Note: the PDK is modified. The flow below ran on ASAP7 with modified .lib files, in which the cells' delays, pin capacitances and power were randomly rescaled. The results are therefore not those of the original ASAP7. The other PDK files (.lef, .gds, wire RC) are unchanged.

<file path="src/rtl/booth_mult_seq_pkg.sv">
// Shared encodings and helpers for the sequential radix-4 Booth multiplier.
package booth_mult_seq_pkg;

  localparam int unsigned DEF_WIDTH = 32;
  localparam int unsigned DEF_STEPS = DEF_WIDTH / 2;

  // Iteration counter width; never narrower than one bit.
  function automatic int unsigned cnt_width(input int unsigned steps);
    return (steps > 1) ? $clog2(steps) : 1;
  endfunction

  localparam int unsigned DEF_CNT_W = cnt_width(DEF_STEPS);

  localparam logic [1:0] IDLE = 2'd0;
  localparam logic [1:0] RUN  = 2'd1;
  localparam logic [1:0] DONE = 2'd2;

  typedef enum logic [2:0] {
    SEL_ZERO = 3'd0,
    SEL_POS1 = 3'd1,
    SEL_POS2 = 3'd2,
    SEL_NEG1 = 3'd3,
    SEL_NEG2 = 3'd4
  } booth_sel_e;

  // Radix-4 recoding of the {L[1], L[0], q} window.
  function automatic booth_sel_e booth_sel(input logic [2:0] window);
    booth_sel_e sel;
    case (window)
      3'b001, 3'b010: sel = SEL_POS1;
      3'b011:         sel = SEL_POS2;
      3'b100:         sel = SEL_NEG2;
      3'b101, 3'b110: sel = SEL_NEG1;
      default:        sel = SEL_ZERO;
    endcase
    return sel;
  endfunction

endpackage

</file>
<file path="src/rtl/booth_recode_4.sv">
// Radix-4 Booth recoder: sign-extended addend magnitude plus the negate/carry-in bit.
module booth_recode_4
  import booth_mult_seq_pkg::*;
#(
  parameter int unsigned WIDTH = 32
) (
  input  logic [2:0]       window,
  input  logic [WIDTH-1:0] mcand,
  output logic [WIDTH+1:0] addend_c,
  output logic             cin_c
);

  booth_sel_e sel;

  assign sel = booth_sel(window);

  // Negative selections reuse the positive magnitude; the caller inverts when cin_c is set.
  always_comb begin
    addend_c = '0;
    cin_c    = 1'b0;
    case (sel)
      SEL_POS1: addend_c = {{2{mcand[WIDTH-1]}}, mcand};
      SEL_POS2: addend_c = {mcand[WIDTH-1], mcand, 1'b0};
      SEL_NEG1: begin
        addend_c = {{2{mcand[WIDTH-1]}}, mcand};
        cin_c    = 1'b1;
      end
      SEL_NEG2: begin
        addend_c = {mcand[WIDTH-1], mcand, 1'b0};
        cin_c    = 1'b1;
      end
      default: begin
        addend_c = '0;
        cin_c    = 1'b0;
      end
    endcase
  end

endmodule

</file>
<file path="src/rtl/booth_mult_seq.sv">
// Sequential radix-4 Booth signed multiplier: low WIDTH product bits, overflow flag, ready pulse.
module booth_mult_seq
  import booth_mult_seq_pkg::*;
#(
  parameter int unsigned WIDTH = 32
) (
  input  logic             clock,
  input  logic             reset,
  input  logic             ctrl_MULT,
  input  logic [WIDTH-1:0] data_operandA,
  input  logic [WIDTH-1:0] data_operandB,
  output logic [WIDTH-1:0] data_result,
  output logic             data_exception,
  output logic             data_resultRDY
);

  localparam int unsigned STEPS = WIDTH / 2;
  localparam int unsigned CNT_W = cnt_width(STEPS);
  localparam int unsigned AW    = WIDTH + 2;
  localparam logic [CNT_W-1:0] LAST_CNT = CNT_W'(STEPS - 1);

  logic [1:0]       state_q, state_d;
  logic [CNT_W-1:0] cnt_q, cnt_d;
  logic [AW-1:0]    u_q, u_d;
  logic [WIDTH-1:0] l_q, l_d;
  logic             q_q, q_d;
  logic [WIDTH-1:0] mcand_q, mcand_d;
  logic [WIDTH-1:0] res_q, res_d;
  logic             exc_q, exc_d;
  logic             rdy_q, rdy_d;

  logic [AW-1:0]    addend;
  logic             acc_cin;
  logic [AW-1:0]    cla_a, cla_b, cla_g, cla_p, cla_sum;
  logic [AW-1:0]    u_nx;
  logic [WIDTH-1:0] l_nx;
  logic [WIDTH:0]   top_bits;
  logic             ovf;
  logic             start;

  booth_recode_4 #(.WIDTH(WIDTH)) u_recode (
    .window   ({l_q[1], l_q[0], q_q}),
    .mcand    (mcand_q),
    .addend_c (addend),
    .cin_c    (acc_cin)
  );

  // Carry-lookahead accumulate: U + (addend or its inverse) + carry-in, carry-out dropped.
  always_comb begin : cla_acc
    logic carry;
    cla_a   = u_q;
    cla_b   = addend ^ {AW{acc_cin}};
    cla_g   = cla_a & cla_b;
    cla_p   = cla_a ^ cla_b;
    cla_sum = '0;
    carry   = acc_cin;
    for (int i = 0; i < int'(AW); i++) begin
      cla_sum[i] = cla_p[i] ^ carry;
      carry      = cla_g[i] | (cla_p[i] & carry);
    end
  end

  // Arithmetic shift right by two of {U_new, L, q}; q picks up the old L[1].
  assign u_nx     = {{2{cla_sum[AW-1]}}, cla_sum[AW-1:2]};
  assign l_nx     = {cla_sum[1:0], l_q[WIDTH-1:2]};
  assign top_bits = {u_nx[WIDTH-1:0], l_nx[WIDTH-1]};
  assign ovf      = !((&top_bits) || !(|top_bits));

  assign start = ctrl_MULT && ((state_q == IDLE) || (state_q == RUN) || (state_q == DONE));

  always_comb begin : next_state
    state_d = state_q;
    cnt_d   = cnt_q;
    u_d     = u_q;
    l_d     = l_q;
    q_d     = q_q;
    mcand_d = mcand_q;
    res_d   = res_q;
    exc_d   = exc_q;
    rdy_d   = 1'b0;

    case (state_q)
      IDLE: if (ctrl_MULT) state_d = RUN;
      RUN: begin
        if (!ctrl_MULT) begin
          u_d   = u_nx;
          l_d   = l_nx;
          q_d   = l_q[1];
          cnt_d = cnt_q + CNT_W'(1);
          if (cnt_q == LAST_CNT) begin
            state_d = DONE;
            rdy_d   = 1'b1;
            res_d   = l_nx;
            exc_d   = ovf;
          end
        end
      end
      DONE:    state_d = ctrl_MULT ? RUN : IDLE;
      default: state_d = IDLE;
    endcase

    // A start in any legal state (re)loads the operands; results are left untouched.
    if (start) begin
      state_d = RUN;
      u_d     = '0;
      l_d     = data_operandB;
      q_d     = 1'b0;
      mcand_d = data_operandA;
      cnt_d   = '0;
    end
  end

  always_ff @(posedge clock) begin
    if (reset) begin
      state_q <= IDLE;
      cnt_q   <= '0;
      u_q     <= '0;
      l_q     <= '0;
      q_q     <= 1'b0;
      mcand_q <= '0;
      res_q   <= '0;
      exc_q   <= 1'b0;
      rdy_q   <= 1'b0;
    end else begin
      state_q <= state_d;
      cnt_q   <= cnt_d;
      u_q     <= u_d;
      l_q     <= l_d;
      q_q     <= q_d;
      mcand_q <= mcand_d;
      res_q   <= res_d;
      exc_q   <= exc_d;
      rdy_q   <= rdy_d;
    end
  end

  assign data_result    = res_q;
  assign data_exception = exc_q;
  assign data_resultRDY = rdy_q;

endmodule

</file>
<file path="config.mk">
export PLATFORM = asap7
export DESIGN_NAME = booth_mult_seq
export DESIGN_NICKNAME = d
export VERILOG_FILES = /design/src/rtl/booth_mult_seq_pkg.sv /design/src/rtl/booth_recode_4.sv /design/src/rtl/booth_mult_seq.sv
export SDC_FILE = /design/constraint.sdc
export NUM_CORES = 1
export LEC_CHECK = 0
export ABC_AREA = 1
export BC_NLDM_LIB_FILES = /design/modified/asap7sc7p5t_AO_RVT_FF_nldm_211120.lib /design/modified/asap7sc7p5t_INVBUF_RVT_FF_nldm_220122.lib /design/modified/asap7sc7p5t_OA_RVT_FF_nldm_211120.lib /design/modified/asap7sc7p5t_SIMPLE_RVT_FF_nldm_211120.lib /design/modified/asap7sc7p5t_SEQ_RVT_FF_nldm_220123.lib
export BUFFER_PORTS_ARGS = -buffer_cell BUFx2_ASAP7_75t_R
export CORE_ASPECT_RATIO = 1.4
export CORE_UTILIZATION = 40
export CORNER = BC
export DETAILED_ROUTE_END_ITERATION = 8
export GPL_TIMING_DRIVEN = 0
export PLACE_DENSITY = 0.61
export RECOVER_POWER = 50
export SLEW_MARGIN = 20
export SYNTH_ARGS = -nofsm -noshare
export SYNTH_HDL_FRONTEND = slang
export SYNTH_HIERARCHICAL = 1
export SYNTH_MINIMUM_KEEP_SIZE = 0
export SYNTH_SLANG_ARGS = --single-unit
</file>
<file path="constraint.sdc">
# times in ps, capacitances in fF
create_clock -name clock -period 1960 [get_ports clock]
set_clock_uncertainty 20 [all_clocks]
set_input_delay 392 -clock clock [delete_from_list [all_inputs] [get_ports clock]]
set_output_delay 392 -clock clock [all_outputs]
set_load 10 [all_outputs]
</file>
<file path="asap7_excerpts/config.mk">
# Some lines of asap7/config.mk
# The design's config.mk overrides what is set with ?=.
export DONT_USE_CELLS          = *x1p*_ASAP7* *xp*_ASAP7*
export DONT_USE_CELLS          += SDF* ICG*
export IO_PLACER_H             ?= M4
export IO_PLACER_V             ?= M5
export MIN_ROUTING_LAYER       ?= M2
export MIN_CLK_ROUTING_LAYER   ?= M4
export MAX_ROUTING_LAYER       ?= M7
</file>
<file path="asap7_excerpts/tech.lef">
# Some lines of asap7/lef/asap7_tech_1x_201209.lef
LAYER M2
  TYPE ROUTING ;
  DIRECTION HORIZONTAL ;
  WIDTH 0.018 ;
  PITCH 0.045 0.036 ;
END M2
LAYER M3
  TYPE ROUTING ;
  DIRECTION VERTICAL ;
  PITCH 0.036 ;
  WIDTH 0.018 ;
END M3
LAYER M4
  TYPE ROUTING ;
  DIRECTION HORIZONTAL ;
  PITCH 0.048 ;
  WIDTH 0.024 ;
END M4
LAYER M5
  TYPE ROUTING ;
  DIRECTION VERTICAL ;
  PITCH 0.048 ;
  WIDTH 0.024 ;
END M5
LAYER M6
  TYPE ROUTING ;
  DIRECTION HORIZONTAL ;
  PITCH 0.064 ;
  WIDTH 0.032 ;
END M6
LAYER M7
  TYPE ROUTING ;
  DIRECTION VERTICAL ;
  PITCH 0.064 ;
  WIDTH 0.032 ;
  TYPE ROUTING ;
  DIRECTION VERTICAL ;
END M7
# Some lines of asap7/lef/asap7sc7p5t_28_R_1x_220121a.lef
SITE asap7sc7p5t
  CLASS CORE ;
  SIZE 0.054 BY 0.270 ;
END asap7sc7p5t
</file>
<file path="asap7_excerpts/setRC.tcl">
# Some lines of asap7/setRC.tcl
# kohm/um and fF/um, for estimates until the routed wires are extracted.
set_layer_rc -layer M2 -resistance 4.62311E-02 -capacitance 1.84542E-01
set_layer_rc -layer M3 -resistance 3.63251E-02 -capacitance 1.53955E-01
set_layer_rc -layer M4 -resistance 2.03083E-02 -capacitance 1.89434E-01
set_layer_rc -layer M5 -resistance 1.93005E-02 -capacitance 1.71593E-01
set_layer_rc -layer M6 -resistance 1.18619E-02 -capacitance 1.76146E-01
set_layer_rc -layer M7 -resistance 1.25311E-02 -capacitance 1.47030E-01
set_wire_rc -signal -resistance 3.23151E-02 -capacitance 1.73323E-01
set_wire_rc -clock -resistance 5.13971E-02 -capacitance 1.44549E-01
</file>
<file path="asap7_excerpts/modified/cells.lib">
/* Modified .lib (not the original ASAP7 values) */
/* Excerpt of the modified library that the flow read. Cells: for some kinds of gate, the type with
   the most instances after synthesis of the first run. It also covers part of the worst setup path
   after layout of the first run. Delay tables are given for some arcs of that path, cut to the rows
   and columns near its slews and loads. Where several tables fit an arc's edges, the slowest sets
   its delay; tables that set no delay on this path are left out. The other tables are samples, cut
   to their first index points. All files have the units and conditions of the first. Everything
   else is left out. */
/* /design/modified/asap7sc7p5t_AO_RVT_FF_nldm_211120.lib (modified) */
library (asap7sc7p5t_AO_RVT_FF_nldm_211120) {
  delay_model : table_lookup;
  capacitive_load_unit (1,ff);
  leakage_power_unit : "1pW";
  time_unit : "1ps";
  voltage_unit : "1V";
  nom_voltage : 0.77;
  lu_table_template (delay_template_7x7_x1) {
    variable_1 : input_net_transition;
    variable_2 : total_output_net_capacitance;
  }
  cell (AO21x1_ASAP7_75t_R) {
    area : 0.08748;
    leakage_power () {
      value : 58.2307;
    }
    pin (Y) {
      direction : output;
      function : "(A1 * A2) + (B)";
      timing () {
        related_pin : "B";
        timing_sense : positive_unate;
        timing_type : combinational;
        when : "(!A1 * A2)";
        cell_rise (delay_template_7x7_x1) {
          index_1 ("5, 10, 20, 40");
          index_2 ("1.44, 2.88, 5.76");
          values ( \
            "13.4759, 17.7072, 25.9425", \
            "15.0535, 19.2981, 27.5345", \
            "17.3918, 21.6787, 29.9402", \
            "20.4709, 24.7483, 33.0436" \
          );
        }
      }
    }
    pin (A1) {
      direction : input;
      capacitance : 0.843211;
      rise_capacitance : 0.843211;
      fall_capacitance : 0.831772;
    }
    pin (A2) {
      direction : input;
      capacitance : 0.862475;
      rise_capacitance : 0.862475;
      fall_capacitance : 0.862241;
    }
    pin (B) {
      direction : input;
      capacitance : 0.86287;
      rise_capacitance : 0.852472;
      fall_capacitance : 0.86287;
    }
  }
}
/* /design/modified/asap7sc7p5t_INVBUF_RVT_FF_nldm_220122.lib (modified) */
library (asap7sc7p5t_INVBUF_RVT_FF_nldm_211120) {
  lu_table_template (delay_template_7x7_x1) {
    variable_1 : input_net_transition;
    variable_2 : total_output_net_capacitance;
  }
  power_lut_template (power_template_7x7_x1) {
    variable_1 : input_transition_time;
    variable_2 : total_output_net_capacitance;
  }
  cell (BUFx2_ASAP7_75t_R) {
    area : 0.0729;
    leakage_power () {
      value : 51.3174;
    }
    pin (Y) {
      direction : output;
      function : "A";
    }
    pin (A) {
      direction : input;
      capacitance : 0.565501;
      rise_capacitance : 0.565501;
      fall_capacitance : 0.565172;
    }
  }
  cell (BUFx3_ASAP7_75t_R) {
    area : 0.08748;
    pin (Y) {
      direction : output;
      function : "A";
      timing () {
        related_pin : "A";
        timing_sense : positive_unate;
        timing_type : combinational;
        cell_fall (delay_template_7x7_x1) {
          index_1 ("10, 20");
          index_2 ("5.76, 11.52");
          values ( \
            "27.1656, 34.365", \
            "31.794, 39.0126" \
          );
        }
      }
    }
    pin (A) {
      direction : input;
      capacitance : 0.679643;
      rise_capacitance : 0.679499;
      fall_capacitance : 0.679643;
    }
  }
  cell (INVx1_ASAP7_75t_R) {
    area : 0.04374;
    leakage_power () {
      value : 27.7238;
    }
    pin (Y) {
      direction : output;
      function : "!A";
      timing () {
        related_pin : "A";
        timing_sense : negative_unate;
        timing_type : combinational;
        cell_rise (delay_template_7x7_x1) {
          index_1 ("20, 40, 80");
          index_2 ("1.44, 2.88, 5.76, 11.52");
          values ( \
            "12.1323, 16.878, 24.8618, 40.6473", \
            "16.1555, 22.5127, 32.139, 48.1747", \
            "21.8297, 30.3041, 43.2635, 62.6782" \
          );
        }
      }
      internal_power () {
        related_pin : "A";
        rise_power (power_template_7x7_x1) {
          index_1 ("5, 10");
          index_2 ("0.72, 1.44, 2.88");
          values ( \
            "0.165481, 0.17043, 0.174491", \
            "0.15933, 0.162308, 0.165323" \
          );
        }
      }
    }
    pin (A) {
      direction : input;
      capacitance : 0.875156;
      rise_capacitance : 0.875108;
      fall_capacitance : 0.875156;
    }
  }
}
/* /design/modified/asap7sc7p5t_OA_RVT_FF_nldm_211120.lib (modified) */
library (asap7sc7p5t_OA_RVT_FF_nldm_211120) {
  lu_table_template (delay_template_7x7_x1) {
    variable_1 : input_net_transition;
    variable_2 : total_output_net_capacitance;
  }
  cell (OA21x2_ASAP7_75t_R) {
    area : 0.10206;
    leakage_power () {
      value : 110.105;
    }
    pin (Y) {
      direction : output;
      function : "(A1 * B) + (A2 * B)";
    }
    pin (A1) {
      direction : input;
      capacitance : 0.630724;
      rise_capacitance : 0.622322;
      fall_capacitance : 0.630724;
    }
    pin (A2) {
      direction : input;
      capacitance : 0.66146;
      rise_capacitance : 0.66146;
      fall_capacitance : 0.661389;
    }
    pin (B) {
      direction : input;
      capacitance : 0.649047;
      rise_capacitance : 0.649047;
      fall_capacitance : 0.641837;
    }
  }
  cell (OAI21x1_ASAP7_75t_R) {
    area : 0.11664;
    pin (Y) {
      direction : output;
      function : "(!A1 * !A2) + (!B)";
      timing () {
        related_pin : "A1";
        timing_sense : negative_unate;
        timing_type : combinational;
        cell_rise (delay_template_7x7_x1) {
          index_1 ("5, 10, 20, 40");
          index_2 ("1.44, 2.88");
          values ( \
            "10.5894, 14.7042", \
            "12.2271, 16.3544", \
            "15.5117, 19.9328", \
            "20.0825, 25.7569" \
          );
        }
      }
    }
    pin (A1) {
      direction : input;
      capacitance : 1.26399;
      rise_capacitance : 1.26399;
      fall_capacitance : 1.24942;
    }
    pin (A2) {
      direction : input;
      capacitance : 1.1005;
      rise_capacitance : 1.09916;
      fall_capacitance : 1.1005;
    }
    pin (B) {
      direction : input;
      capacitance : 1.40647;
      rise_capacitance : 1.40584;
      fall_capacitance : 1.40647;
    }
  }
}
/* /design/modified/asap7sc7p5t_SIMPLE_RVT_FF_nldm_211120.lib (modified) */
library (asap7sc7p5t_SIMPLE_RVT_FF_nldm_250407) {
  lu_table_template (delay_template_7x7) {
    variable_1 : input_net_transition;
    variable_2 : total_output_net_capacitance;
  }
  power_lut_template (power_template_7x7) {
    variable_1 : input_transition_time;
    variable_2 : total_output_net_capacitance;
  }
  cell (AND2x2_ASAP7_75t_R) {
    area : 0.08748;
    cell_leakage_power : 78.595;
    leakage_power () {
      value : 78.595;
    }
    pin (Y) {
      direction : output;
      function : "(A * B)";
      timing () {
        related_pin : "A";
        timing_sense : positive_unate;
        timing_type : combinational;
        cell_rise (delay_template_7x7) {
          index_1 ("5, 10, 20, 40");
          index_2 ("1.44, 2.88, 5.76");
          values ( \
            "15.5394, 18.2002, 22.7901", \
            "16.5766, 19.2349, 23.8187", \
            "18.4277, 21.1, 25.6975", \
            "21.09, 23.8151, 28.4942" \
          );
        }
      }
    }
    pin (A) {
      direction : input;
      capacitance : 0.74084;
      rise_capacitance : 0.74084;
      fall_capacitance : 0.726049;
    }
    pin (B) {
      direction : input;
      capacitance : 0.755884;
      rise_capacitance : 0.754742;
      fall_capacitance : 0.755884;
    }
  }
  cell (FAx1_ASAP7_75t_R) {
    area : 0.20412;
    cell_leakage_power : 113.435;
    leakage_power () {
      value : 113.435;
    }
    pin (CON) {
      direction : output;
      function : "(!A * !B) + (!A * !CI) + (!B * !CI)";
      timing () {
        related_pin : "B";
        timing_sense : negative_unate;
        timing_type : combinational;
        when : "(A * !CI)";
        cell_fall (delay_template_7x7) {
          index_1 ("10, 20, 40");
          index_2 ("0.72, 1.44, 2.88, 5.76, 11.52");
          values ( \
            "14.5144, 17.7902, 24.1184, 36.5393, 61.184", \
            "17.6155, 20.918, 27.3028, 39.778, 64.4596", \
            "22.0518, 26.3238, 33.6512, 46.313, 71.0326" \
          );
        }
      }
    }
    pin (SN) {
      direction : output;
      function : "(A * B * !CI) + (A * !B * CI) + (!A * B * CI) + (!A * !B * !CI)";
    }
    pin (A) {
      direction : input;
      capacitance : 2.88102;
      rise_capacitance : 2.88102;
      fall_capacitance : 2.87837;
    }
    pin (B) {
      direction : input;
      capacitance : 3.16119;
      rise_capacitance : 3.15658;
      fall_capacitance : 3.16119;
    }
    pin (CI) {
      direction : input;
      capacitance : 2.32832;
      rise_capacitance : 2.32515;
      fall_capacitance : 2.32832;
    }
  }
  cell (NAND2x1_ASAP7_75t_R) {
    area : 0.08748;
    cell_leakage_power : 43.0835;
    leakage_power () {
      value : 43.0835;
    }
    pin (Y) {
      direction : output;
      function : "(!A) + (!B)";
      timing () {
        related_pin : "A";
        timing_sense : negative_unate;
        timing_type : combinational;
        cell_rise (delay_template_7x7) {
          index_1 ("20, 40");
          index_2 ("1.44, 2.88, 5.76");
          values ( \
            "19.0982, 24.3932, 34.3875", \
            "25.4444, 32.3436, 43.537" \
          );
        }
      }
      internal_power () {
        related_pin : "B";
        rise_power (power_template_7x7) {
          index_1 ("5, 10, 20");
          index_2 ("0.72, 1.44");
          values ( \
            "0.222733, 0.243519", \
            "0.203146, 0.22118", \
            "0.196221, 0.20701" \
          );
        }
      }
    }
    pin (A) {
      direction : input;
      capacitance : 1.4782;
      rise_capacitance : 1.4782;
      fall_capacitance : 1.43207;
    }
    pin (B) {
      direction : input;
      capacitance : 1.48035;
      rise_capacitance : 1.47815;
      fall_capacitance : 1.48035;
    }
  }
  cell (NOR2x1_ASAP7_75t_R) {
    area : 0.08748;
    cell_leakage_power : 28.8999;
    leakage_power () {
      value : 28.8999;
    }
    pin (Y) {
      direction : output;
      function : "(!A * !B)";
      timing () {
        related_pin : "B";
        timing_sense : negative_unate;
        timing_type : combinational;
        cell_fall (delay_template_7x7) {
          index_1 ("10, 20, 40");
          index_2 ("0.72, 1.44, 2.88");
          values ( \
            "8.08686, 10.3424, 14.3403", \
            "10.0437, 13.0262, 17.7957", \
            "12.6725, 16.5493, 22.8084" \
          );
        }
      }
    }
    pin (A) {
      direction : input;
      capacitance : 1.44896;
      rise_capacitance : 1.40016;
      fall_capacitance : 1.44896;
    }
    pin (B) {
      direction : input;
      capacitance : 1.46857;
      rise_capacitance : 1.46857;
      fall_capacitance : 1.46597;
    }
  }
  cell (OR2x2_ASAP7_75t_R) {
    area : 0.08748;
    cell_leakage_power : 110.003;
    leakage_power () {
      value : 110.003;
    }
    pin (Y) {
      direction : output;
      function : "(A) + (B)";
      timing () {
        related_pin : "A";
        timing_sense : positive_unate;
        timing_type : combinational;
        cell_rise (delay_template_7x7) {
          index_1 ("5, 10");
          index_2 ("1.44, 2.88, 5.76");
          values ( \
            "21.4256, 24.9585, 31.1867", \
            "23.7666, 27.2904, 33.5301" \
          );
        }
      }
    }
    pin (A) {
      direction : input;
      capacitance : 0.562637;
      rise_capacitance : 0.550281;
      fall_capacitance : 0.562637;
    }
    pin (B) {
      direction : input;
      capacitance : 0.560601;
      rise_capacitance : 0.560601;
      fall_capacitance : 0.560042;
    }
  }
  cell (XOR2x2_ASAP7_75t_R) {
    area : 0.16038;
    cell_leakage_power : 104.095;
    leakage_power () {
      value : 104.095;
    }
    pin (Y) {
      direction : output;
      function : "(A * !B) + (!A * B)";
      timing () {
        related_pin : "A";
        timing_sense : non_unate;
        timing_type : combinational;
        cell_rise (delay_template_7x7) {
          index_1 ("5, 10, 20");
          index_2 ("1.44, 2.88");
          values ( \
            "36.3799, 40.4514", \
            "38.6908, 42.7688", \
            "42.7098, 46.7912" \
          );
        }
      }
    }
    pin (A) {
      direction : input;
      capacitance : 1.29457;
      rise_capacitance : 1.19433;
      fall_capacitance : 1.29457;
    }
    pin (B) {
      direction : input;
      capacitance : 1.40626;
      rise_capacitance : 1.40626;
      fall_capacitance : 1.39776;
    }
  }
}
/* /design/modified/asap7sc7p5t_SEQ_RVT_FF_nldm_220123.lib (modified) */
library (asap7sc7p5t_SEQ_RVT_FF_nldm_220123) {
  lu_table_template (delay_template_7x7) {
    variable_1 : input_net_transition;
    variable_2 : total_output_net_capacitance;
  }
  power_lut_template (passive_power_template_7x1) {
    variable_1 : input_transition_time;
  }
  cell (DFFHQNx1_ASAP7_75t_R) {
    area : 0.2916;
    leakage_power () {
      value : 84.3909;
    }
    pin (QN) {
      direction : output;
      function : "IQN";
      timing () {
        related_pin : "CLK";
        timing_sense : non_unate;
        timing_type : rising_edge;
        cell_fall (delay_template_7x7) {
          index_1 ("20, 40");
          index_2 ("1.44, 2.88");
          values ( \
            "44.0364, 50.3854", \
            "48.3497, 54.6973" \
          );
        }
      }
    }
    pin (CLK) {
      direction : input;
      capacitance : 0.589871;
      rise_capacitance : 0.584717;
      fall_capacitance : 0.589871;
      internal_power () {
        when : "(!D * !QN)";
        fall_power (passive_power_template_7x1) {
          index_1 ("5, 10");
          values ( \
            "0.82483, 0.818172" \
          );
        }
      }
    }
    pin (D) {
      direction : input;
      capacitance : 0.702125;
      rise_capacitance : 0.702125;
      fall_capacitance : 0.699759;
    }
    ff (IQN,IQNN) {
      clocked_on : "CLK";
      next_state : "!D";
    }
  }
}
</file>
Results with the modified .lib:
---- The excerpt's cells in the synthesized netlist of the first run ----
instances and area
  library cell      count  total area (um^2)
  INVx1             207    9.054
  DFFHQNx1          137    39.949
  NAND2x1           116    10.148
  AO21x1            101    8.835
  NOR2x1            72     6.299
  OA21x2            62     6.328
  FAx1              32     6.532
  XOR2x2            32     5.132
  BUFx2             24     1.750
  BUFx3             18     1.575
  AND2x2            12     1.050
  OAI21x1           7      0.816
  OR2x2             1      0.087
  other types (16)  165    19.348
  all cells         986    116.902

---- Worst setup path after layout of the first run, arc by arc ----
Extracted parasitics: loads include the wires, and delays are computed at the effective capacitance, not at the whole load.
launch
  path kind ............................... flip-flop to flip-flop
  clock arrival at the launching flip-flop .. 98.9 ps
arc by arc
  library cell       pins     edge in and out  wire delay to the input (ps)  input transition (ps)  output load (fF)  arc delay (ps)  output arrival (ps)
  DFFHQNx1           CLK->QN  rise->fall       0.0                           20.7                   1.89              46.1            145.0
  INVx1              A->Y     fall->rise       0.1                           22.1                   3.72              19.7            164.8
  AND2x2             A->Y     rise->rise       0.3                           28.3                   2.70              21.8            186.9
  NOR2x1             B->Y     rise->fall       0.2                           13.4                   0.70              8.7             195.7
  BUFx3              A->Y     fall->fall       0.0                           11.6                   9.91              32.5            228.3
  BUFx2              A->Y     fall->fall       0.6                           31.2                   15.18             55.7            284.6
  NOR2x1             A->Y     fall->rise       1.0                           65.8                   0.90              16.3            301.8
  AO21x1             B->Y     rise->rise       0.1                           18.7                   3.24              22.3            324.2
  FAx1               B->CON   rise->fall       0.2                           25.2                   0.99              20.1            344.5
  INVx1              A->Y     fall->rise       0.1                           25.2                   3.20              19.2            363.8
  FAx1               B->CON   rise->fall       0.2                           25.9                   3.39              31.2            395.2
  FAx1               B->CON   fall->rise       0.4                           45.9                   0.91              28.7            424.3
  [... 53 more ...]  --       --               --                            --                     --                --              --
  FAx1               B->CON   fall->rise       0.2                           24.1                   0.95              23.1            1558.6
  INVx1              A->Y     rise->fall       0.1                           30.7                   2.38              15.6            1574.3
  FAx1               CI->CON  fall->rise       0.1                           20.0                   0.92              20.4            1594.8
  INVx1              A->Y     rise->fall       0.1                           33.2                   2.36              16.1            1610.9
  FAx1               CI->SN   fall->fall       0.1                           20.6                   4.20              79.2            1690.2
  NAND2x1            B->Y     fall->rise       0.3                           92.1                   1.48              32.0            1722.5
  NOR2x1             A->Y     rise->fall       0.1                           39.3                   1.57              19.6            1742.2
  NAND2x1            A->Y     fall->rise       0.1                           21.5                   1.59              20.1            1762.4
  NOR2x1             B->Y     rise->fall       0.1                           22.4                   0.96              11.4            1773.9
  AND3x1             B->Y     fall->fall       0.1                           14.4                   1.43              16.5            1790.5
  OAI21x1            A1->Y    fall->rise       0.2                           10.3                   1.51              12.5            1803.1
  AND2x2             A->Y     rise->rise       0.3                           16.7                   0.76              16.5            1819.9
end of the path
  arrival ................................. 1820.0 ps
  required time ........................... 2033.1 ps
  setup slack ............................. 213.1 ps

Results with the modified .lib:
==> impl_summary.md, run 1 <==
Outcome
The flow ran to the end, and the final reports show no timing, DRC or antenna violations.

Placed design
In this run, placement finished with an instance count of approximately 1,200. The last weighted congestion value of the routability-driven placer is 0.553. The post-DP HPWL is between 1.5 and 2 mm. Input and output buffers added on the ports amount to slightly below 100.

Worst setup path
In this run the worst setup path terminates at data_exception$_SDFFE_PP0P_. The data arrival at the endpoint of the critical path is around 1800 ps. STA classifies the critical path endpoint as a register. The worst stage delay on the critical path is about 79 ps.

For this design, the slowest cell found on the critical path is FAx1_ASAP7_75t_R. The type of origin of the critical path is a register. The largest fanout on the critical path is 10.

The most numerous cell type found on the critical path is FAx1_ASAP7_75t_R. The endpoint of the lowest-slack register-to-register path is data_exception$_SDFFE_PP0P_. The kind of critical path is reg -> reg. The worst register-to-register path begins at q_q$_SDFFE_PP0P_. The startpoint of the most critical setup path is q_q$_SDFFE_PP0P_. Measured in cells, the most critical reg-to-reg path has a length of 76. The slack of the worst reg-to-reg path is roughly 210 ps. For the worst setup path, the data required time is about 2000 ps.

Hold path
The tightest min-delay check is of the reg -> reg type.

Drt
The sum of M3 wire segment lengths after detailed routing is 1.16 mm. For this run, design rule violations remaining after detail routing come to 0. In the final routing, the length of wire on M2 measures approximately 880 µm. The final routed wire length divided by cell count is about 1.8 µm. The total via count after detailed routing is 7,760.

The count of nets left with antenna violations once routing finished came out at 0. The number of iterations in the first detailed-routing pass is 4. Dividing the detail-routed via count by the number of cells gives just over 6. After the first detailed-routing iteration, the DRC count stood at 94.

Detailed routing placed a total of 135 µm of wire on M4. The sum of routed wire length over all layers is approximately 2.3 mm.

Yosys
The dominant cell by count in the synthesized netlist is INVx1_ASAP7_75t_R. The count of cell types in the netlist is 29. Counting instances in the post-synthesis netlist gives the leading cell types as INVx1_ASAP7_75t_R, DFFHQNx1_ASAP7_75t_R, NAND2x1_ASAP7_75t_R. The cell area after technology mapping is between 100 and 150 µm².

The top flip-flop cell by instance count after synthesis is DFFHQNx1_ASAP7_75t_R. Synthesis produced a netlist whose cell count is 986. After synthesis, the cell types taking the most area are DFFHQNx1_ASAP7_75t_R, NAND2x1_ASAP7_75t_R, INVx1_ASAP7_75t_R.

The synthesized area per cell is 0.119 µm². Yosys printed 33 warnings. The biggest area consumer among synthesized cells is DFFHQNx1_ASAP7_75t_R.

Synthesis inferred 137 register bits. The sequential fraction of the synthesis area is around a third. After synthesis, the share of flip-flops with an asynchronous set or reset is 0%. Summed over its instances, the top area cell type makes up 34.2% of the synthesized netlist area. The number of nets produced by synthesis is 1,085.

Floorplanning
The overall die width is 16.4 µm. The core region is slightly below 300 µm². The initialized floorplan defines 74 standard-cell rows.

The count of pins on the block boundary is 101. The height of the chip is 22.2 µm. The die area is roughly 370 µm². The initial core utilization is around two fifths.

Clock network
CTS built an H-tree with a depth of 4. Clock-pin slew was measured on the worst setup and hold paths at approximately 21 ps. The clock latency of the later-clocked register in the worst-skew pair is 106 ps. After clock tree synthesis, the repair step resized 0 gates. Counting the buffers created by CTS gives 17.

The post-CTS setup-driven buffer insertion count is 0. No sink is reached through more buffers than the 2 on the longest clock path. The clock net sink count is ~140. For this design, the CTS-stage hold fixing added 0 buffers. CTS placed an instance of BUFx4_ASAP7_75t_R at the clock tree root. TritonCTS built the clock tree.

GRT
For this run the aggregate overflow at the end of global routing stands at 0. The via count of the first global-routing pass came to between 7,000 and 8,000. The total global routing track utilization is under 10%.

The first-pass GRT wire length is approximately 3.7 mm. The maximum number of pins on one net before global-route repair is 17.

Cells and area
Fill cells in the final layout number between 1,500 and 2,000. The number of non-filler instances in the completed layout is about 1,300. From synthesis to final layout, the design area changed by 13.2%. The final layout contains ~1,200 nets. Once layout is complete, the utilization of the core stands at 45.9%.

The diode insertion count for antenna repair is 0. The share of post-route cells with drive strength above 1 is 32.8%.

STA
Setup repair after global routing left no endpoint under its margin. The total count of max-transition violations in the final report is 0. Setup total negative slack on the finished layout was measured at 0 ps. Setup violations remaining at the end of the flow were counted as 0.

The hold violation total from the final report is 0. Derived from the worst setup path, the maximum achievable clock frequency is 0.572 GHz. The worst max-slew margin expressed relative to the limit is roughly 64%.

The portion of the clock cycle consumed by the worst path in the final layout is 89.1%. At the pin with the least slew margin, the transition time is roughly 110 ps. Subtracting the final worst setup slack from the clock period gives 1747 ps.

Power and ir drop
The logic gate share of total power is a little over a fifth. The internal portion of the total power is ~0.21 mW. The worst-case IR drop observed on VDD is around 0.63 mV. For this design the static power due to leakage is 57.0 nW.

The analysis attributes to net switching a power of ~0.10 mW. Net switching is roughly a third of the power. Registers are responsible for 40.9% of the overall power. The clock power share is between 30% and 40%. For this design the ratio of total power to cell area is ~2300 nW/µm².

Run
Across the run, the number of max-cap violations was 0.
[registers in the layout, summed over array words and instances (netlist names)]
signal and cells:
cnt_q 4, q_q 1, data_exception 1, data_result 32
data_resultRDY 1, mcand_q 32, state_q 2, l_q 32
cla_a 32
[how the worst min path moves through the flow]
stage                            startpoint                           end  slack, ps  cells after the start
2_1_floorplan  data_result[30]$_SDFFE_PP0P_  data_result[30]$_SDFFE_PP0P_         22                      1
3_3_place_gp   data_result[30]$_SDFFE_PP0P_  data_result[30]$_SDFFE_PP0P_         23                      1
3_5_place_dp   data_result[30]$_SDFFE_PP0P_  data_result[30]$_SDFFE_PP0P_         23                      1
4_1_cts        data_result[30]$_SDFFE_PP0P_  data_result[30]$_SDFFE_PP0P_         24                      1
5_1_grt        data_result[30]$_SDFFE_PP0P_  data_result[30]$_SDFFE_PP0P_         27                      1
6_report       data_result[30]$_SDFFE_PP0P_  data_result[30]$_SDFFE_PP0P_         25                      1
[power groups by stage]
stage	Clock (mW)	Sequential, mW	Combinational, mW
after floorplan	0	0.131	0.0592
after global routing	0.121	0.127	0.0701
after CTS	0.117	0.127	0.0683
after global placement	0	0.131	0.0679
after detailed placement	0	0.131	0.0680
final	0.116	0.127	0.0670
[cell type report]
cell class	instances	area (µm²)	area share (%)
buffer	58	5.34	4.03
clock buffer	17	3.37	2.55
clock inverter	15	1.39	1.05
inverter	240	11.0	8.33
multi-input combinational	551	59.7	45.1
sequential	137	39.9	30.2
tap	148	4.32	3.26
timing repair buffer	99	7.22	5.45
[through the flow]
| stage | worst slack (ps) | power [mW] | instance area (µm²) | hold slack (ps) |
|---|---|---|---|---|
| 6_report | 213 | 0.309 | 132 | 24.8 |
| 5_1_grt | 121 | 0.318 | 132 | 26.9 |
| 4_1_cts | 202 | 0.312 | 133 | 24.1 |
| 3_5_place_dp | 204 | 0.199 | 128 | 23.3 |
| 3_3_place_gp | 206 | 0.199 | 128 | 22.6 |
| 2_1_floorplan | 284 | 0.190 | 117 | 21.6 |
[critical path: cells and delay by family, from the launching register on]
family / cells / cell delay (ps)
DFF: 1 / 46
adders and majority gates: 32 / 806
buffers and inverters: 33 / 659
and+or+nand+nor: 9 / 163
AOI/OAI and AO/OA: 2 / 35
[per-layer routing]
| layer | part of all wire (%) | vias to the layer above | global-route usage [%] |
|---|---|---|---|
| M7 | 0 | - | 0 |
| M6 | 0 | 0 | 0 |
| M5 | 3.3 | 0 | 2.66 |
| M4 | 6.0 | 81 | 2.54 |
| M3 | 52 | 284 | 17.0 |
| M2 | 39 | 4203 | 16.8 |
| M1 | - | 3192 | - |
[layout by cell type, fill, tap and decap left out, types with 62 or more instances in the layout]
cell                  synthesis  final
BUFx2_ASAP7_75t_R            24    137
INVx1_ASAP7_75t_R           207    208
NAND2x1_ASAP7_75t_R         116    117
DFFHQNx1_ASAP7_75t_R        137    137
AO21x1_ASAP7_75t_R          101    101
OA21x2_ASAP7_75t_R           62     62
NOR2x1_ASAP7_75t_R           72     72
[kinds of logic after synthesis]
| kind of cell | count (synthesis) | share of synthesized area [%] |
|---|---|---|
| AOI/OAI and AO/OA | 269 | 24.5 |
| xor gates and xnor gates | 35 | 4.80 |
| adders and majority gates | 32 | 5.59 |
| buffers and inverters | 298 | 14.6 |
| DFF | 137 | 34.2 |
| and+or+nand+nor | 215 | 16.4 |
Note: power is estimated with default switching activity, not from simulation.
==> run 2: changes to the inputs <==
--- a/config.mk
+++ b/config.mk
@@ -9,12 +9,13 @@
 export BC_NLDM_LIB_FILES = /design/modified/asap7sc7p5t_AO_RVT_FF_nldm_211120.lib /design/modified/asap7sc7p5t_INVBUF_RVT_FF_nldm_220122.lib /design/modified/asap7sc7p5t_OA_RVT_FF_nldm_211120.lib /design/modified/asap7sc7p5t_SIMPLE_RVT_FF_nldm_211120.lib /design/modified/asap7sc7p5t_SEQ_RVT_FF_nldm_220123.lib
 export BUFFER_PORTS_ARGS = -buffer_cell BUFx2_ASAP7_75t_R
 export CORE_ASPECT_RATIO = 1.4
-export CORE_UTILIZATION = 40
+export CORE_UTILIZATION = 60
 export CORNER = BC
 export DETAILED_ROUTE_END_ITERATION = 8
 export GPL_TIMING_DRIVEN = 0
-export PLACE_DENSITY = 0.61
+export PLACE_DENSITY = 0.84
 export RECOVER_POWER = 50
+export SKIP_LAST_GASP = 1
 export SLEW_MARGIN = 20
 export SYNTH_ARGS = -nofsm -noshare
 export SYNTH_HDL_FRONTEND = slang
Results with the modified .lib:
==> run 2 against run 1 <==
Against the previous run: flip-flop and latch count did not move; combinational power hardly changed; wire length is 4.0% lower; total power down 0.51%; sequential share of layout area hardly changed; highest routed layer unchanged.
==> impl_summary.md, run 2 (synthesized netlist as in run 1, its figures left out) <==
Power and ir drop
The cell leakage power is between 50 and 60 nW. For this design the ratio of total power to cell area is ~2300 nW/µm². The maximum vdd drop is around 0.83 mV.

Cells and area
The count of nets after finishing is 1,203. The post-synthesis to final-layout area growth is 13.0%. The number of antenna diodes in the final layout is 0. Cells with a size suffix above 1 make up between 30% and 40% of the layout. The final core utilization is between 60% and 70%.

The library cells used most frequently in the layout, excluding fill and tap cells, are INVx1_ASAP7_75t_R, DFFHQNx1_ASAP7_75t_R, BUFx2_ASAP7_75t_R, NAND2x1_ASAP7_75t_R, AO21x1_ASAP7_75t_R. The most common cell after layout, fill and taps aside is INVx1_ASAP7_75t_R.

Worst setup path
The startpoint of the most critical setup path is q_q$_SDFFE_PP0P_. In this run the worst path has a maximum fanout of 10. The worst stage delay on the critical path is ~85 ps. The worst setup path is launched from a register. In this run the number of cells on the critical path is 76. For the worst setup path, the data arrival time is around 1800 ps. The worst register-to-register path ends at data_exception$_SDFFE_PP0P_. Grouping stages by cell kind, the critical path spends the most delay in adder cells. The slowest stage of the critical path is the FAx1_ASAP7_75t_R cell.

The worst-case reg-to-reg path depth is 76. The slack of the worst reg-to-reg path is between 150 and 200 ps. Among the stages of the critical path, the cell type that occurs most often is FAx1_ASAP7_75t_R.

The critical register-to-register path startpoint is q_q$_SDFFE_PP0P_. In this run the worst setup path terminates at data_exception$_SDFFE_PP0P_. The worst setup path is captured at a register.

At the worst endpoint, the required time is 2026 ps. The number of buffers and inverters on the critical path is 33. The kind of critical path is reg -> reg.

Clock network
The maximum buffer depth of the clock tree is 2. The clock net sink count is roughly 140. The post-CTS setup-driven buffer insertion count is 0.

The number of clock buffers added by TritonCTS is 17. At the later pin of the worst-skew pair, clock insertion delay measures slightly below 100 ps. After clock tree synthesis, the repair step resized 0 gates. After clock tree synthesis, the flow added hold-fix buffers numbering 0. Clock-pin slew was measured on the worst setup and hold paths at slightly above 20 ps.

TritonCTS built the clock tree. The clock root buffer is BUFx4_ASAP7_75t_R. The H-tree generated during clock tree synthesis spans 4 levels.

Drt
The pre-antenna-repair detailed-routing pass consisted of 4 iterations. Once detail routing completed, the nets flagged for antenna violations numbered 0. The routed design has 2.16 mm of wire. The final routed wire length divided by cell count is around 1.7 µm. Dividing the detail-routed via count by the number of cells gives between 6 and 7.

The number of DRC violations after detailed-routing iteration 0 is ~130. The routed layout has between 7,000 and 8,000 vias. In the routed design, unresolved DRC markers number 0.

Floorplanning
The number of placement rows is 60. The placeable core area is 190 µm². The die area is 255 µm². In this run the count of I/O pins placed on the die edge is between 100 and 150.

The initial core utilization is between 60% and 70%. The floorplan step set the die width to 13.8 µm. The height of the chip is 18.5 µm.

STA
The final setup TNS is 0 ps. The worst max-slew margin expressed relative to the limit is 62.4%. The transition at the pin with the smallest max-transition slack is ~120 ps. The total count of max-transition violations in the final report is 0. Setup repair after global routing left no endpoint under its margin. The hold violation total from the final report came to 0. The final setup violation count is 0. The portion of the clock cycle consumed by the worst path in the final layout is ~90%. The top achievable clock speed is between 0.5 and 0.6 GHz. The clock period could shrink to 1773 ps.

Hold path
The worst hold path cell count is 1. In this run the worst hold path is classified as reg -> reg.

Run
The max-cap check violation count is 0.

GRT
The maximum number of pins on one net before global-route repair is 17. The total global routing track utilization is a little over a tenth. The via count of the first global-routing pass is 7,682. Summed over all layers, the global routing overflow is 0. The first global-routing pass estimated ~3.6 mm of wire.

Outcome
The flow ran to the end, and the final reports show no timing, DRC or antenna violations.

Placed design
The number of port buffers is 99. At the end of routability-driven placement, the weighted congestion stood at 0.550. Detailed placement ended at an HPWL of ~1.7 mm.
==> run 2: changes by cell type in the layout (fill, tap and decap cells not counted) <==
cell / before / now
AND2x2_ASAP7_75t_R: 13 / 14
AND2x4_ASAP7_75t_R: 1 / 0
BUFx2_ASAP7_75t_R: 137 / 135
BUFx6f_ASAP7_75t_R: 4 / 6
CKINVDCx5p33_ASAP7_75t_R: 0 / 3
INVx2_ASAP7_75t_R: 31 / 32
INVx3_ASAP7_75t_R: 2 / 3
INVx4_ASAP7_75t_R: 8 / 4
INVx5_ASAP7_75t_R: 3 / 2
INVx6_ASAP7_75t_R: 3 / 2
==> run 2: how the worst min path moves through the flow <==
stage,start,endpoint,slack [ps]
after floorplan,data_result[30]$_SDFFE_PP0P_,data_result[30]$_SDFFE_PP0P_,22
after detailed placement,data_result[30]$_SDFFE_PP0P_,data_result[30]$_SDFFE_PP0P_,23
after global routing,data_result[30]$_SDFFE_PP0P_,data_result[30]$_SDFFE_PP0P_,26
final,data_result[30]$_SDFFE_PP0P_,data_result[30]$_SDFFE_PP0P_,24
after CTS,data_result[30]$_SDFFE_PP0P_,data_result[30]$_SDFFE_PP0P_,24
after global placement,data_result[30]$_SDFFE_PP0P_,data_result[30]$_SDFFE_PP0P_,23
==> run 2: final cells by class <==
class | instances | area, µm²
multi-input combinational | 551 | 59.7
fill | 1000 | 57.7
sequential | 137 | 39.9
inverter | 240 | 11.0
timing repair buffer | 99 | 7.22
buffer | 58 | 5.48
tap | 120 | 3.50
clock buffer | 17 | 3.37
clock inverter | 14 | 1.91
==> run 2: metrics by stage <==
step	worst slack, ps	area [µm²]	power (mW)	std cells	hold WS, ps
finish	187	132	0.308	1236	24.2
detailed placement	194	128	0.199	1205	23.2
floorplan	284	117	0.190	986	21.6
global placement	210	128	0.198	1205	22.7
global route	111	132	0.315	1236	26.4
CTS	180	133	0.309	1236	24.0
==> run 2: worst reg2reg max path, delay by kind of cell (launching register included) <==
| family | cells | stage delay [ps] |
|---|---|---|
| AND/OR/NAND/NOR | 9 | 169 |
| AO/OA/AOI/OAI | 2 | 36 |
| adder cells (fa/ha/maj) | 32 | 826 |
| flip-flops | 1 | 46 |
| buffers and inverters | 33 | 666 |
==> run 2: metal layers <==
metal | track usage (%) | up-vias | wire length, µm
M7 | 0 | - | 0
M6 | 0 | 0 | 0
M5 | 3.47 | 0 | 85
M4 | 3.87 | 79 | 167
M3 | 24.0 | 338 | 1170
M2 | 20.9 | 4211 | 738
M1 | - | 3191 | -
==> run 2: report_power, final <==
group / leakage [nW] / switching [mW] / internal (mW)
sequential: 12.5 / 0.00300 / 0.124
combinational: 41.7 / 0.0405 / 0.0267
clock: 2.73 / 0.0550 / 0.0588
total: 56.9 / 0.0985 / 0.209
==> run 3: changes to the inputs <==
--- a/config.mk
+++ b/config.mk
@@ -14,7 +14,6 @@
 export DETAILED_ROUTE_END_ITERATION = 8
 export GPL_TIMING_DRIVEN = 0
 export PLACE_DENSITY = 0.84
-export RECOVER_POWER = 50
 export SKIP_LAST_GASP = 1
 export SLEW_MARGIN = 20
 export SYNTH_ARGS = -nofsm -noshare
Results with the modified .lib:
==> run 3 against run 2 <==
Against the previous run: setup slack gained 0.13 ps; flip-flop and latch count is the same; non-clock buffer count is the same; critical path type unchanged; largest cell class unchanged.
==> impl_summary.md, run 3 (synthesized netlist as in run 1, its figures left out) <==
Outcome
The flow ran to the end, and the final reports show no timing, DRC or antenna violations.

GRT
The first-pass GRT wire length is roughly 3.6 mm. The total global routing overflow is 0. The via count of the first global-routing pass is between 7,000 and 8,000. For this run, the total global-route usage over all layers was measured as about 11%.

The maximum number of pins on one net before global-route repair is 17.

Worst setup path
Together, buffers and inverters on the worst path number 33. Among all stages on the critical path, the largest delay is contributed by FAx1_ASAP7_75t_R. In this run the worst path has a maximum fanout of 10. The type of origin of the critical path is a register.

The kind of critical path is reg -> reg. At the worst endpoint, the required time is just over 2000 ps. The family of cells with the greatest summed delay on the critical path is adder cells.

In this design, the stage delay of the slowest critical-path cell is around 84 ps. STA classifies the critical path endpoint as a register. Data on the critical path arrives at its endpoint at 1840 ps. The most frequent cell on the critical path is FAx1_ASAP7_75t_R.

Clock network
The count of instances resized after the clock tree is built is 0. The maximum buffer depth of the clock tree is 2. TritonCTS built the clock tree.

At the later pin of the worst-skew pair, clock insertion delay measures around 100 ps. For this design, the CTS-stage hold fixing added 0 buffers. The root buffer cell chosen for the clock tree is BUFx4_ASAP7_75t_R. For this design, the sink count on the clock tree is approximately 140. In this run the post-CTS setup repair buffer count came out at 0.

The clock transition at the registers of the reported paths is ~20 ps. The number of buffers created by CTS is 17. The number of H-tree branching levels is 4.

Drt
After detailed routing, the number of remaining DRC violations is 0. After detailed routing, the M3 layer carries between 1 and 1.5 mm of wire. The M2 wire length is slightly above 700 µm. The number of iterations in the first detailed-routing pass is 4. The final routed wire length divided by cell count is about 1.7 µm. The detailed router finished its first iteration with roughly 120 violations. The total via count after detailed routing is about 7,800.

The detailed-route vias per instance is about 6.3. In this run the remaining antenna-violating nets after routing total 0. The detailed-routed wire length on M4 is 176 µm.

The sum of routed wire length over all layers is around 2.2 mm.

Cells and area
After routing the design area is 133 µm². The share of post-route cells with drive strength above 1 is between 30% and 40%. Once layout is complete, the utilization of the core stands at between 70% and 80%. The count of nets after finishing is between 1,000 and 1,500.

The most common cell after layout, fill and taps aside is INVx1_ASAP7_75t_R. In the layout the commonest cells are INVx1_ASAP7_75t_R, DFFHQNx1_ASAP7_75t_R, BUFx2_ASAP7_75t_R, NAND2x1_ASAP7_75t_R, AO21x1_ASAP7_75t_R. Relative to the synthesized area, the layout overhead comes to 13.7%. The diode insertion count for antenna repair is 0. Fill cells in the final layout number between 900 and 1,000. The number of non-filler instances in the completed layout is about 1,200.

Run
The max-cap check violation count is 0.

Placed design
Once placement completed, the tool counted placed cells totaling roughly 1,200. Input and output buffers added on the ports amount to 99. The post-placement worst setup slack is approximately 200 ps. The wire-length estimate of the detail-placed layout is approximately 1.7 mm.

Routability-driven placement finished with a final weighted congestion of approximately 0.55. The area after detailed placement is 128 µm².

Floorplanning
For this design the top-level I/O count stands at between 100 and 150. The die covers approximately 260 µm². After floorplanning, the core was divided into 60 placement rows. The placeable core area is about 190 µm². The overall die width is 13.8 µm.

For this configuration, the core starts out at a cell density of 61.6%. The floorplan step set the die height to approximately 19 µm.

Power and ir drop
The cell leakage power is 57.7 nW. Overall power consumption after layout is estimated at between 0.3 and 0.4 mW. For this design the ratio of total power to cell area is about 2300 nW/µm². Across the VDD grid, the largest voltage drop is ~0.85 mV.

STA
Setup violations remaining at the end of the flow were counted as 0. Final hold analysis gives a worst-case slack of between 20 and 25 ps. Measured against its own limit, the worst slew margin works out to around 62%. Setup slack closes at 187 ps. The top achievable clock speed is about 0.56 GHz.

The minimum period implied by the final worst setup slack is 1773 ps. The total count of max-transition violations in the final report was 0. The transition at the pin with the smallest max-transition slack is 120 ps. The hold violation total from the final report is 0. Setup repair after global routing left no endpoint under its margin. The final setup TNS is 0 ps. After layout, the worst path uses just over 90% of the clock period.

Hold path
The min-delay analysis places its worst path in the category reg -> reg.
[run 3: changes by cell type in the layout (fill, tap and decap cells not counted)]
cell,change
INVx1_ASAP7_75t_R,-1
BUFx6f_ASAP7_75t_R,+4
NAND2x1_ASAP7_75t_R,-1
AND2x2_ASAP7_75t_R,-2
AND3x1_ASAP7_75t_R,-1
AND3x2_ASAP7_75t_R,+1
BUFx3_ASAP7_75t_R,+7
AND2x4_ASAP7_75t_R,+2
BUFx2_ASAP7_75t_R,-12
INVx2_ASAP7_75t_R,+1
BUFx12f_ASAP7_75t_R,+1
NAND2x2_ASAP7_75t_R,+1
[run 3: worst paths after layout]
check	from	end	slack, ps	cells after the start
max	q_q$_SDFFE_PP0P_	data_exception$_SDFFE_PP0P_	187	76
min	data_result[30]$_SDFFE_PP0P_	data_result[30]$_SDFFE_PP0P_	24	1
max reg2reg	q_q$_SDFFE_PP0P_	data_exception$_SDFFE_PP0P_	187	76
min reg2reg	data_result[30]$_SDFFE_PP0P_	data_result[30]$_SDFFE_PP0P_	24	1
[run 3: metal layers]
metal  GRT usage [%]  share of wire, %  vias up
M6                 0                 0        0
M5              3.47               3.9        0
M4              3.87               8.2       81
M1                 -                 -     3191
M3              24.0                54      359
M7                 0                 0        -
M2              20.9                34     4155
[run 3: final cells by class]
cell class	count	area (µm²)	area share (%)
clock inverters	14	1.91	1.44
repair buffers	99	7.22	5.43
plain buffers	58	6.07	4.56
multi-input cells	551	59.9	45.0
clock buffers	17	3.37	2.53
flip-flops and latches	137	39.9	30.1
inverters	240	11.0	8.31
well taps	120	3.50	2.63
[run 3: report_power, final]
group,switching [mW],leakage [nW],total [mW],internal [mW]
Clock,0.0550,2.73,0.114,0.0588
Sequential,0.00300,12.5,0.127,0.124
Combinational,0.0406,42.5,0.0678,0.0272
Total,0.0986,57.7,0.308,0.210
